<file path="src/rtl/keypad_digit_if.sv">
// Keypad digit entry bundle: encoded key inputs and control in, BCD time entry out.
// Latency: none, signal grouping only.
// Backpressure: none; the receiver samples key inputs every cycle.
// Ports (via modports):
//   key_code[3:0], key_n, entry_en, clear       driven by the keypad/control side
//   timer_bcd[15:0], digit_count[2:0],
//   digit_strobe, key_held                      driven by the receiver
interface keypad_digit_if;
    logic [3:0]  key_code;
    logic        key_n;
    logic        entry_en;
    logic        clear;
    logic [15:0] timer_bcd;
    logic [2:0]  digit_count;
    logic        digit_strobe;
    logic        key_held;

    modport master (
        output key_code, key_n, entry_en, clear,
        input  timer_bcd, digit_count, digit_strobe, key_held
    );

    modport slave (
        input  key_code, key_n, entry_en, clear,
        output timer_bcd, digit_count, digit_strobe, key_held
    );
endinterface

</file>
<file path="src/rtl/keypad_digit_receiver.sv">
// Synchronizes and debounces an encoded keypad press and shifts each accepted BCD digit into an MM:SS entry.
// Latency: key_n low before edge 1 -> digit_strobe high after edge DEBOUNCE_CYCLES+3; entry updates one edge later.
// Backpressure: none; presses are ignored while entry_en=0 and a held key never repeats.
// Ports:
//   clk, rst  rising-edge clock, synchronous active-high reset
//   kp        keypad_digit_if.slave: key_code/key_n/entry_en/clear in,
//             timer_bcd/digit_count/digit_strobe/key_held out
module keypad_digit_receiver #(
    parameter int DEBOUNCE_CYCLES = 16
) (
    input  logic           clk,
    input  logic           rst,
    keypad_digit_if.slave  kp
);
    localparam int               CW      = $clog2(DEBOUNCE_CYCLES + 1);
    localparam logic [CW-1:0]    CNT_MAX = CW'(DEBOUNCE_CYCLES);

    typedef enum logic [2:0] {
        IDLE,
        PRESS_DB,
        ACCEPT,
        HELD,
        REL_DB
    } state_t;

    state_t         state, state_nxt;
    logic [CW-1:0]  cnt, cnt_nxt;

    logic           key_n_m, key_n_s;
    logic [3:0]     code_m, code_s;
    logic [15:0]    timer_q;
    logic [2:0]     count_q;

    // Two-flop synchronizers; key_n idles high so reset leaves "no key".
    always_ff @(posedge clk) begin
        if (rst) begin
            key_n_m <= 1'b1;
            key_n_s <= 1'b1;
            code_m  <= 4'd0;
            code_s  <= 4'd0;
        end else begin
            key_n_m <= kp.key_n;
            key_n_s <= key_n_m;
            code_m  <= kp.key_code;
            code_s  <= code_m;
        end
    end

    always_ff @(posedge clk) begin
        if (rst) begin
            state <= IDLE;
            cnt   <= '0;
        end else begin
            state <= state_nxt;
            cnt   <= cnt_nxt;
        end
    end

    always_comb begin
        state_nxt = state;
        cnt_nxt   = cnt;
        case (state)
            IDLE: begin
                if (!key_n_s && kp.entry_en) begin
                    state_nxt = PRESS_DB;
                    cnt_nxt   = CW'(1);
                end
            end
            PRESS_DB: begin
                // Dropping entry_en mid-debounce abandons the press entirely.
                if (key_n_s || !kp.entry_en) begin
                    state_nxt = IDLE;
                    cnt_nxt   = '0;
                end else if (cnt == CNT_MAX) begin
                    state_nxt = ACCEPT;
                    cnt_nxt   = '0;
                end else begin
                    cnt_nxt = cnt + CW'(1);
                end
            end
            ACCEPT: begin
                state_nxt = HELD;
            end
            HELD: begin
                // Key changes while held are ignored; only a release matters.
                if (key_n_s) begin
                    state_nxt = REL_DB;
                    cnt_nxt   = CW'(1);
                end
            end
            REL_DB: begin
                if (!key_n_s) begin
                    state_nxt = HELD;
                    cnt_nxt   = '0;
                end else if (cnt == CNT_MAX) begin
                    state_nxt = IDLE;
                    cnt_nxt   = '0;
                end else begin
                    cnt_nxt = cnt + CW'(1);
                end
            end
            default: begin
                state_nxt = IDLE;
                cnt_nxt   = '0;
            end
        endcase
    end

    // Entry register: clear outranks a coincident accept. Non-BCD codes
    // (A..F) still strobe but leave the entry untouched.
    always_ff @(posedge clk) begin
        if (rst) begin
            timer_q <= 16'd0;
            count_q <= 3'd0;
        end else if (kp.clear) begin
            timer_q <= 16'd0;
            count_q <= 3'd0;
        end else if (state == ACCEPT && code_s <= 4'd9) begin
            timer_q <= {timer_q[11:0], code_s};
            if (count_q != 3'd4) begin
                count_q <= count_q + 3'd1;
            end
        end
    end

    assign kp.timer_bcd    = timer_q;
    assign kp.digit_count  = count_q;
    assign kp.digit_strobe = (state == ACCEPT);
    assign kp.key_held     = (state == HELD) || (state == REL_DB);
endmodule

</file>
<file path="src/flat_wrapper.sv">
// flat-port wrapper written by rule: the top's interface ports become plain ports
module keypad_digit_receiver_flat 
#(
    parameter int DEBOUNCE_CYCLES = 16
)
  (clk, rst, kp_key_code, kp_key_n, kp_entry_en, kp_clear, kp_timer_bcd, kp_digit_count, kp_digit_strobe, kp_key_held);
  keypad_digit_if kp_i ();
  input  logic clk;
  input  logic rst;
  input wire logic [$bits(kp_i.key_code)-1:0] kp_key_code;
  input wire logic [$bits(kp_i.key_n)-1:0] kp_key_n;
  input wire logic [$bits(kp_i.entry_en)-1:0] kp_entry_en;
  input wire logic [$bits(kp_i.clear)-1:0] kp_clear;
  output wire logic [$bits(kp_i.timer_bcd)-1:0] kp_timer_bcd;
  output wire logic [$bits(kp_i.digit_count)-1:0] kp_digit_count;
  output wire logic [$bits(kp_i.digit_strobe)-1:0] kp_digit_strobe;
  output wire logic [$bits(kp_i.key_held)-1:0] kp_key_held;
  assign kp_i.key_code = kp_key_code;
  assign kp_i.key_n = kp_key_n;
  assign kp_i.entry_en = kp_entry_en;
  assign kp_i.clear = kp_clear;
  assign kp_timer_bcd = kp_i.timer_bcd;
  assign kp_digit_count = kp_i.digit_count;
  assign kp_digit_strobe = kp_i.digit_strobe;
  assign kp_key_held = kp_i.key_held;
  keypad_digit_receiver #(.DEBOUNCE_CYCLES(DEBOUNCE_CYCLES)) u_core (.clk(clk), .rst(rst), .kp(kp_i));
endmodule
</file>
<file path="config.mk">
export PLATFORM = asap7
export DESIGN_NAME = keypad_digit_receiver_flat
export DESIGN_NICKNAME = d
export VERILOG_FILES = /design/src/rtl/keypad_digit_if.sv /design/src/rtl/keypad_digit_receiver.sv /design/src/flat_wrapper.sv
export SDC_FILE = /design/constraint.sdc
export NUM_CORES = 1
export LEC_CHECK = 0
export BUFFER_PORTS_ARGS = -buffer_cell BUFx2_ASAP7_75t_R
export CORE_MARGIN = 3
export CORE_UTILIZATION = 40
export CORNER = WC
export CTS_BUF_LIST = BUFx16f_ASAP7_75t_R
export DETAILED_ROUTE_END_ITERATION = 10
export HOLD_SLACK_MARGIN = 2.0
export PLACE_DENSITY = 0.6
export SETUP_SLACK_MARGIN = 5.0
export SLEW_MARGIN = 20
export SYNTH_ARGS = -nofsm -noshare
export SYNTH_HDL_FRONTEND = slang
export SYNTH_SLANG_ARGS = --single-unit
</file>
<file path="constraint.sdc">
# times in ps, capacitances in fF
create_clock -name clk -period 550 [get_ports clk]
set_clock_uncertainty 10 [all_clocks]
set_input_delay 110 -clock clk [delete_from_list [all_inputs] [get_ports clk]]
set_output_delay 110 -clock clk [all_outputs]
set_load 2 [all_outputs]
</file>
==> results of run 1 <==
[metrics by stage]
step | std cells | total power, mW
CTS | 275 | 0.1522
global placement | 267 | 0.07357
finish | 275 | 0.1510
detailed placement | 267 | 0.07357
global route | 275 | 0.1546
floorplan | 204 | 0.07258
[area by class of cell]
class | instances | area [um2]
Fill cell | 355 | 30.75
Multi-Input combinational cell | 113 | 11.80
Sequential cell | 37 | 10.79
Timing Repair Buffer | 31 | 2.260
Tap cell | 56 | 1.633
Clock buffer | 5 | 1.604
Inverter | 30 | 1.327
Clock inverter | 3 | 0.2624
[how the worst max path moves through the flow]
stage	end	slack, ps	depth (start not counted)
CTS	kp_key_held	63	4
finish	kp_key_held	65	4
global placement	kp_key_held	129	4
global route	kp_key_held	50	4
floorplan	u_core.kp.timer_bcd[4]	179	6
detailed placement	kp_key_held	123	4
[power by group]
part / internal (mW) / switching, mW / total, mW
Combinational: 0.00287 / 0.00335 / 0.00651
Sequential: 0.0644 / 0.000956 / 0.0654
Clock: 0.0513 / 0.0278 / 0.0791
[cells by family (layout without fill, tap and decap cells)]
kind of cell / Yosys count / count (layout) / synth area share, %
compound gates: 46 / 46 / 20.40
simple gates: 66 / 66 / 24.33
xor+xnor: 1 / 1 / 0.6166
buf+inv: 54 / 69 / 13.17
flops: 37 / 37 / 41.48
[worst reg2reg max path: stages, from the launching register on]
cell and delay, ps:
DFFHQNx1_ASAP7_75t_R 144, INVx1_ASAP7_75t_R 51, AND4x1_ASAP7_75t_R 44, OA211x2_ASAP7_75t_R 58, OA211x2_ASAP7_75t_R 57, AO221x2_ASAP7_75t_R 54
[sequential cells by signal, summed over array words and instances, names as in the netlist]
register / flops
u_core.kp.timer_bcd: 16
u_core.cnt: 5
u_core.code_m: 4
u_core.code_s: 4
u_core.kp.digit_count: 3
u_core.state: 3
u_core.key_n_m: 1
u_core.key_n_s: 1
[layout by cell type (no fill, tap or decap), types with 4 or more instances in the layout]
cell                  instances
AND3x1_ASAP7_75t_R            6
AND2x2_ASAP7_75t_R           11
NAND2x1_ASAP7_75t_R          19
OA21x2_ASAP7_75t_R           11
AND4x1_ASAP7_75t_R            4
INVx1_ASAP7_75t_R            29
OA211x2_ASAP7_75t_R          18
BUFx2_ASAP7_75t_R            31
OR3x1_ASAP7_75t_R             5
NOR2x1_ASAP7_75t_R            8
OR2x2_ASAP7_75t_R             4
AO21x1_ASAP7_75t_R            5
BUFx16f_ASAP7_75t_R           5
DFFHQNx1_ASAP7_75t_R         37
[per-layer routing]
| layer | wire length (um) | part of all wire (%) | vias up | global-route usage (%) |
|---|---|---|---|---|
| M1 | - | - | 689 | - |
| M2 | 192 | 41 | 850 | 6.561 |
| M3 | 191 | 41 | 91 | 4.954 |
| M4 | 60 | 13 | 23 | 2.083 |
| M5 | 25 | 5.3 | 0 | 1.221 |
| M6 | 0 | 0 | 0 | 0 |
| M7 | 0 | 0 | - | 0 |
==> impl_metrics.ini, run 1 <==
[floorplanning]
start_util_pct = 43.05
die-height_um = 14.06
rows = 28
die_width_um = 14.06
floorplan.die_area_um2 = 197.8
design.portCount = 30
design.core.area_um2 = 60.42

[critical_path]
cp-start-kind = register
timing.reg2reg.setup_slack_ps = 124
critical_path_required_ps = 430
critical_path.reg2reg.endpoint = u_core.cnt[2]
worst_path_max_delay_cell = DFFHQNx1_ASAP7_75t_R
maximum_fanout_along_the_worst_path = 12
critical_path.top_delay_family = flip-flops
cp-end-kind = output port
path_buf_inv = 2
reg2reg_depth = 5
crit_path_cell_chain = INVx2 > OR3x1 > OAI21x1 > BUFx2
worstSetupStartpoint = u_core.state[2]
cp.arrival_ps = 365
r2r-start = u_core.state[0]
crit_path_max_incr_delay_ps = 147
timing.setup.critical_path_class = reg -> out

[route]
drt_first_pass_iters = 3
drcViolationCount = 0
vias_after_detailed_routing = 1653
drt-vias-per-instance = 6.011
route.final.wire_length_um = 469
ant_nets = 0
routed_wire_per_std_cell_um = 1.705
initial_detailed_routing_violation_count = 29

[yosys]
async_flop_share_pct = 0
postSynthAreaPerCell_um2 = 0.1275
post_synth_inst_count = 204
synth.top_cell.area_share_pct = 41.48
synth_top_area_cells = DFFHQNx1_ASAP7_75t_R (41%), OA211x2_ASAP7_75t_R (8.1%), NAND2x1_ASAP7_75t_R (6.4%)
synth_area_leader_cell = DFFHQNx1_ASAP7_75t_R
post_synthesis_net_count = 213
unique_cell_type_count_in_the_yosys_netlist = 33
synth.yosys.warnings = 1
ys_seq_area_share_pct = 41.48
netlist_top_cells_count = DFFHQNx1_ASAP7_75t_R (37), INVx1_ASAP7_75t_R (29), NAND2x1_ASAP7_75t_R (19)
synth.ff_latch_count = 37
synthMostInstantiatedCell = DFFHQNx1_ASAP7_75t_R
synthFlopType = DFFHQNx1_ASAP7_75t_R
cell_area_after_synthesis_um2 = 26.01

[clock_network]
post-cts-setup-buffers = 0
clk_transition_reported_paths_ps = 15
cts.sinks = 37
ctsHtreeMaxLevel = 2
post_cts_resized = 0
latest_clock_arrival_within_the_worst_skew_pair_ps = 56
tritoncts = done
ctsHoldBuffers = 0
tritoncts.num_buffers = 5
clockRootBuffer = BUFx16f_ASAP7_75t_R
cts-root-to-sink-buffers = 2

[outcome]
outcome = finished clean

[final_layout]
antenna_cells = 0
layout.nets = 227
final_layout_size_suffix_gt1_share_pct = 42.47
final_design_area_no_fill_um2 = 29.67
final_core_utilization_pct = 49.11
flow.area_growth_from_synthesis_pct = 14.07

[grt]
grt_pass1_wl_um = 751
grt_start_max_net_pins = 20
grt_pass1_vias = 1534
grt_usage_pct = 2.998
grt_overflow = 0

[pwr]
power.static_leakage_nw = 429.3
irDropWorstVdd_v = 0.001427
pwr_density_cell_mw_per_mm2 = 5090

[timing]
slew_viol_final = 0
fin_setup_tns_ps = 0
final.min_clock_period_ps = 485.2
setup_viol = 0
post-route-worst-setup-slack_ps = 64.81
max_freq_mhz = 2061
worst_hold_check_slack_ps = 57.30
maxSlewHeadroom_pct = 45.50
max_slew.worst_pin.slew_ps = 174.4
finalCritPeriodShare_pct = 88.22
final_hold_viol_count = 0
rsz_0062_raised_after_global_routing = no

[hold_path]
hold_path_startpoint = u_core.code_m[3]
min_path_cells = 1
hold_path_class = reg -> reg
hold-path-endpoint = u_core.code_s[3]

[placed_design]
area_post_placement_um2 = 27.80
detailedPlacementHpwl_um = 358.1
gp_routability_congestion = 0.4857
placement.setup.worst_slack_ps = 122.8
io_buffers = 29

[job]
max_cap_viol_count = 0
Power figures use the tool's default switching activity.
==> run 2: changes to the inputs <==
--- a/config.mk
+++ b/config.mk
@@ -6,6 +6,7 @@
 export NUM_CORES = 1
 export LEC_CHECK = 0
 export BUFFER_PORTS_ARGS = -buffer_cell BUFx2_ASAP7_75t_R
+export CORE_ASPECT_RATIO = 0.75
 export CORE_MARGIN = 3
 export CORE_UTILIZATION = 40
 export CORNER = WC
==> impl_metrics.ini, run 2 (synthesis results as in run 1) <==
[clock_network]
ctsHtreeMaxLevel = 2
cts.sinks = 37
cts-root-to-sink-buffers = 2
post_cts_resized = 0
latest_clock_arrival_within_the_worst_skew_pair_ps = 55
tritoncts = done
ctsHoldBuffers = 0
post-cts-setup-buffers = 0
clk_transition_reported_paths_ps = 15
tritoncts.num_buffers = 5
clockRootBuffer = BUFx16f_ASAP7_75t_R

[route]
m3RoutedLength_um = 179
drt_first_pass_iters = 4
top_signal_layer_used = M5
route.m4.wl_um = 53
route.final.wire_length_um = 447
vias_after_detailed_routing = 1617
drcViolationCount = 0
routed_wire_per_std_cell_um = 1.674
initial_detailed_routing_violation_count = 48
m2_length_um = 200
ant_nets = 0
drt-vias-per-instance = 6.056

[final_layout]
layout.nets = 227
flow.area_growth_from_synthesis_pct = 13.84
final_core_utilization_pct = 49.49
final.fill_count = 318
antenna_cells = 0
most_frequent_standard_cell_in_the_layout_excluding_fill_and_tap_cells = DFFHQNx1_ASAP7_75t_R
final_design_area_no_fill_um2 = 29.61
most-common-layout-cells = DFFHQNx1_ASAP7_75t_R (37), BUFx2_ASAP7_75t_R (31), INVx1_ASAP7_75t_R (29)
final_cell_count_no_fill = 267
final_layout_size_suffix_gt1_share_pct = 42.47
number_of_flip_flops_in_the_largest_register = 16

[hold_path]
hold_path_startpoint = u_core.code_m[3]
hold_path_class = reg -> reg

[critical_path]
cp.arrival_ps = 356
cp-end-kind = output port
r2r-start = u_core.state[0]
worstSetupStartpoint = u_core.state[2]
timing.setup.critical_path_class = reg -> out
cp-start-kind = register
critical_path_required_ps = 430
maximum_fanout_along_the_worst_path = 12

[grt]
grt_overflow = 0
grt_pass1_wl_um = 712
grt_pass1_vias = 1490
grt_start_max_net_pins = 20
grt_usage_pct = 2.848

[timing]
final_hold_viol_count = 0
final.min_clock_period_ps = 476.1
max_slew.worst_pin.slew_ps = 166.3
setup_viol = 0
maxSlewHeadroom_pct = 48.03
worst_hold_check_slack_ps = 57.37
finalCritPeriodShare_pct = 86.57
rsz_0062_raised_after_global_routing = no
fin_setup_tns_ps = 0
max_freq_mhz = 2100
slew_viol_final = 0

[placed_design]
gp_routability_congestion = 0.5458
detailedPlacementHpwl_um = 350.2
io_buffers = 29
numPlacedInstances = 259
area_post_placement_um2 = 27.57

[pwr]
irDropWorstVdd_v = 0.002441
switching_power_as_a_share_of_total_power_pct = 19.47
pwr-share-comb_pct = 4.1
internal_power_mw = 0.1266
power.net_switching_mw = 0.03071
pwr_density_cell_mw_per_mm2 = 5327
p_seq_share_pct = 41.5
pwr-share-clk_pct = 54.4
power.static_leakage_nw = 433.5

[job]
max_cap_viol_count = 0

[floorplanning]
die-height_um = 12.98
floorplan.die_area_um2 = 198.8
die_width_um = 15.31
start_util_pct = 43.47
rows = 24
design.portCount = 30
design.core.area_um2 = 59.84

[outcome]
outcome = finished clean
run 2: changes by cell type in the layout (fill, tap and decap cells not counted):
| cell | before | now |
|---|---|---|
| BUFx16f_ASAP7_75t_R | 5 | 6 |
| INVx2_ASAP7_75t_R | 1 | 3 |
| INVx3_ASAP7_75t_R | 2 | 0 |
| INVx6_ASAP7_75t_R | 1 | 0 |
run 2: power groups by stage:
stage,Sequential (mW),Combinational (mW),Clock [mW]
final,0.0655,0.00644,0.0858
after global routing,0.0655,0.00687,0.0892
after CTS,0.0655,0.00650,0.0864
after detailed placement,0.0671,0.00648,0
after global placement,0.0671,0.00651,0
after floorplan,0.0669,0.00571,0
run 2: layer usage:
layer	vias to the layer above	GRT usage, %
M6	0	0
M5	0	0.6954
M7	-	0
M4	19	2.255
M2	829	6.347
M3	80	4.728
M1	689	-
run 2: layout make-up:
class	count	area [um2]	area share [%]
multi-input combinational	113	11.80	39.83
clock buffer	6	1.925	6.499
inverter	30	1.327	4.481
clock inverter	2	0.1166	0.3939
sequential	37	10.79	36.44
timing repair buffer	31	2.260	7.632
tap	48	1.400	4.727
run 2: worst max-delay path, cell delays in order (launching register included):
cell                  delay, ps
DFFHQNx1_ASAP7_75t_R        142
INVx2_ASAP7_75t_R            47
OR3x1_ASAP7_75t_R            56
OAI21x1_ASAP7_75t_R          14
BUFx2_ASAP7_75t_R            41
run 2: metrics by stage:
stage               power, mW  worst slack [ps]
floorplan             0.07258             179.2
global placement      0.07358             131.4
detailed placement    0.07353             131.9
CTS                    0.1585             70.78
global route           0.1616             55.50
finish                 0.1577             73.86
run 2: final timing paths:
path / slack (ps) / cells past startpoint / end
worst max-delay path: 74 / 4 / kp_key_held
worst min-delay path: 57 / 1 / u_core.code_s[3]
worst max register to register: 127 / 5 / u_core.cnt[2]
worst min register to register: 57 / 1 / u_core.code_s[3]
==> run 3: changes to the inputs <==
--- a/config.mk
+++ b/config.mk
@@ -8,12 +8,12 @@
 export BUFFER_PORTS_ARGS = -buffer_cell BUFx2_ASAP7_75t_R
 export CORE_ASPECT_RATIO = 0.75
 export CORE_MARGIN = 3
-export CORE_UTILIZATION = 40
+export CORE_UTILIZATION = 51
 export CORNER = WC
 export CTS_BUF_LIST = BUFx16f_ASAP7_75t_R
 export DETAILED_ROUTE_END_ITERATION = 10
 export HOLD_SLACK_MARGIN = 2.0
-export PLACE_DENSITY = 0.6
+export PLACE_DENSITY = 0.76
 export SETUP_SLACK_MARGIN = 5.0
 export SLEW_MARGIN = 20
 export SYNTH_ARGS = -nofsm -noshare
==> constraint.sdc (replaced) <==
# times in ps, capacitances in fF
create_clock -name clk -period 435 [get_ports clk]
set_clock_uncertainty 10 [all_clocks]
set_input_delay 87 -clock clk [delete_from_list [all_inputs] [get_ports clk]]
set_output_delay 87 -clock clk [all_outputs]
set_load 2 [all_outputs]
==> impl_metrics.ini, run 3 (synthesis results as in run 1) <==
[critical_path]
cp.arrival_ps = 308
maximum_fanout_along_the_worst_path = 11
timing.setup.critical_path_class = reg -> out
cp-end-kind = output port
critical_path_required_ps = 338
worst_path_max_delay_cell = DFFHQNx1_ASAP7_75t_R
crit_path_max_incr_delay_ps = 77
cp-start-kind = register
most_repeated_library_cell_on_the_critical_path = BUFx2_ASAP7_75t_R
crit_path_cell_chain = BUFx2 > OR3x1 > OAI21x1 > BUFx2

[timing]
worst_hold_check_slack_ps = 52.39
slew_viol_final = 0
setup_viol = 0
fin_setup_tns_ps = 0
maxSlewHeadroom_pct = 47.49
final_hold_viol_count = 0
final.min_clock_period_ps = 405.1
max_slew.worst_pin.slew_ps = 168.0
max_freq_mhz = 2468
rsz_0062_raised_after_global_routing = no
finalCritPeriodShare_pct = 93.13

[grt]
grt_usage_pct = 3.225
grt_pass1_wl_um = 719
grt_overflow = 0
grt_start_max_net_pins = 20
grt_pass1_vias = 1545

[placed_design]
io_buffers = 29
gp_routability_congestion = 0.5230
detailedPlacementHpwl_um = 360.3
numPlacedInstances = 261

[route]
routed_wire_per_std_cell_um = 1.677
initial_detailed_routing_violation_count = 60
route.final.wire_length_um = 451
ant_nets = 0
drcViolationCount = 0
top_signal_layer_used = M5
m3RoutedLength_um = 199
drt-vias-per-instance = 6.141
route.m4.wl_um = 59
vias_after_detailed_routing = 1652
m2_length_um = 181
drt_first_pass_iters = 3

[floorplanning]
start_util_pct = 53.35
die-height_um = 12.19
design.core.area_um2 = 48.76
die_width_um = 14.25
design.portCount = 30
rows = 22
floorplan.die_area_um2 = 173.6

[final_layout]
layout.nets = 233
final_cell_count_no_fill = 269
antenna_cells = 0
final.fill_count = 289
flow.area_growth_from_synthesis_pct = 14.29
most-common-layout-cells = BUFx2_ASAP7_75t_R (37), DFFHQNx1_ASAP7_75t_R (37), INVx1_ASAP7_75t_R (29)
final_layout_size_suffix_gt1_share_pct = 44.00
number_of_flip_flops_in_the_largest_register = 16

[hold_path]
hold_path_class = in -> reg

[clock_network]
post_cts_resized = 0
tritoncts.num_buffers = 5
latest_clock_arrival_within_the_worst_skew_pair_ps = 56
cts.sinks = 37
tritoncts = done
cts-root-to-sink-buffers = 2
post-cts-setup-buffers = 0
clk_transition_reported_paths_ps = 15
ctsHoldBuffers = 0
clockRootBuffer = BUFx16f_ASAP7_75t_R
ctsHtreeMaxLevel = 2

[pwr]
design_power_total_mw = 0.1890
power.static_leakage_nw = 436.4
pwr_density_cell_mw_per_mm2 = 6356
irDropWorstVdd_v = 0.003543

[outcome]
outcome = finished clean

[job]
max_cap_viol_count = 0
-- run 3: cell types whose count changed in the layout (fill, tap and decap cells not counted) --
cell,change
BUFx2_ASAP7_75t_R,+6
BUFx16f_ASAP7_75t_R,-1
INVx6_ASAP7_75t_R,+1
-- run 3: report_power, final --
| group | total, mW | switching, mW | internal, mW |
|---|---|---|---|
| Clock | 0.0976 | 0.0334 | 0.0642 |
| Combinational | 0.00871 | 0.00451 | 0.00389 |
| Sequential | 0.0826 | 0.00106 | 0.0815 |
-- run 3: path summary, 6_finish.rpt --
path | startpoint | endpoint | slack, ps | depth (start not counted)
setup / recovery | u_core.state[1] | kp_key_held | 30 | 4
hold / removal | kp_key_code[1] | u_core.code_m[1] | 52 | 2
setup reg to reg | u_core.state[0] | u_core.cnt[2] | 40 | 5
hold reg to reg | u_core.key_n_m | u_core.key_n_s | 59 | 1
-- run 3: worst max-delay path: cells and delay by family (launching register included) --
kind	cells	cell delay (ps)
AO/OA/AOI/OAI	1	14
AND/OR/NAND/NOR	1	57
buffers and inverters	2	101
flip-flops	1	77
-- run 3: final cells by class --
type | count | area (um2) | share of cell area (%)
inverters | 30 | 1.327 | 4.463
flip-flops and latches | 37 | 10.79 | 36.29
repair buffers | 37 | 2.697 | 9.073
clock buffers | 5 | 1.604 | 5.395
clock inverters | 3 | 0.2333 | 0.7847
well taps | 44 | 1.283 | 4.316
multi-input cells | 113 | 11.80 | 39.68
-- run 3: stage by stage --
stage | area (um2) | setup WS, ps | utilization [%]
floorplan | 26.01 | 64.23 | -
global placement | 27.89 | 45.59 | 57.21
detailed placement | 27.89 | 43.65 | 57.21
CTS | 29.73 | 28.62 | 60.97
global route | 29.73 | 19.47 | 60.97
finish | 29.73 | 29.86 | 60.97
-- run 3: layer usage --
layer / GRT usage, % / vias up
M6: 0 / 0
M3: 5.613 / 82
M7: 0 / -
M1: - / 701
M4: 2.169 / 19
M5: 0.9677 / 0
M2: 7.097 / 850
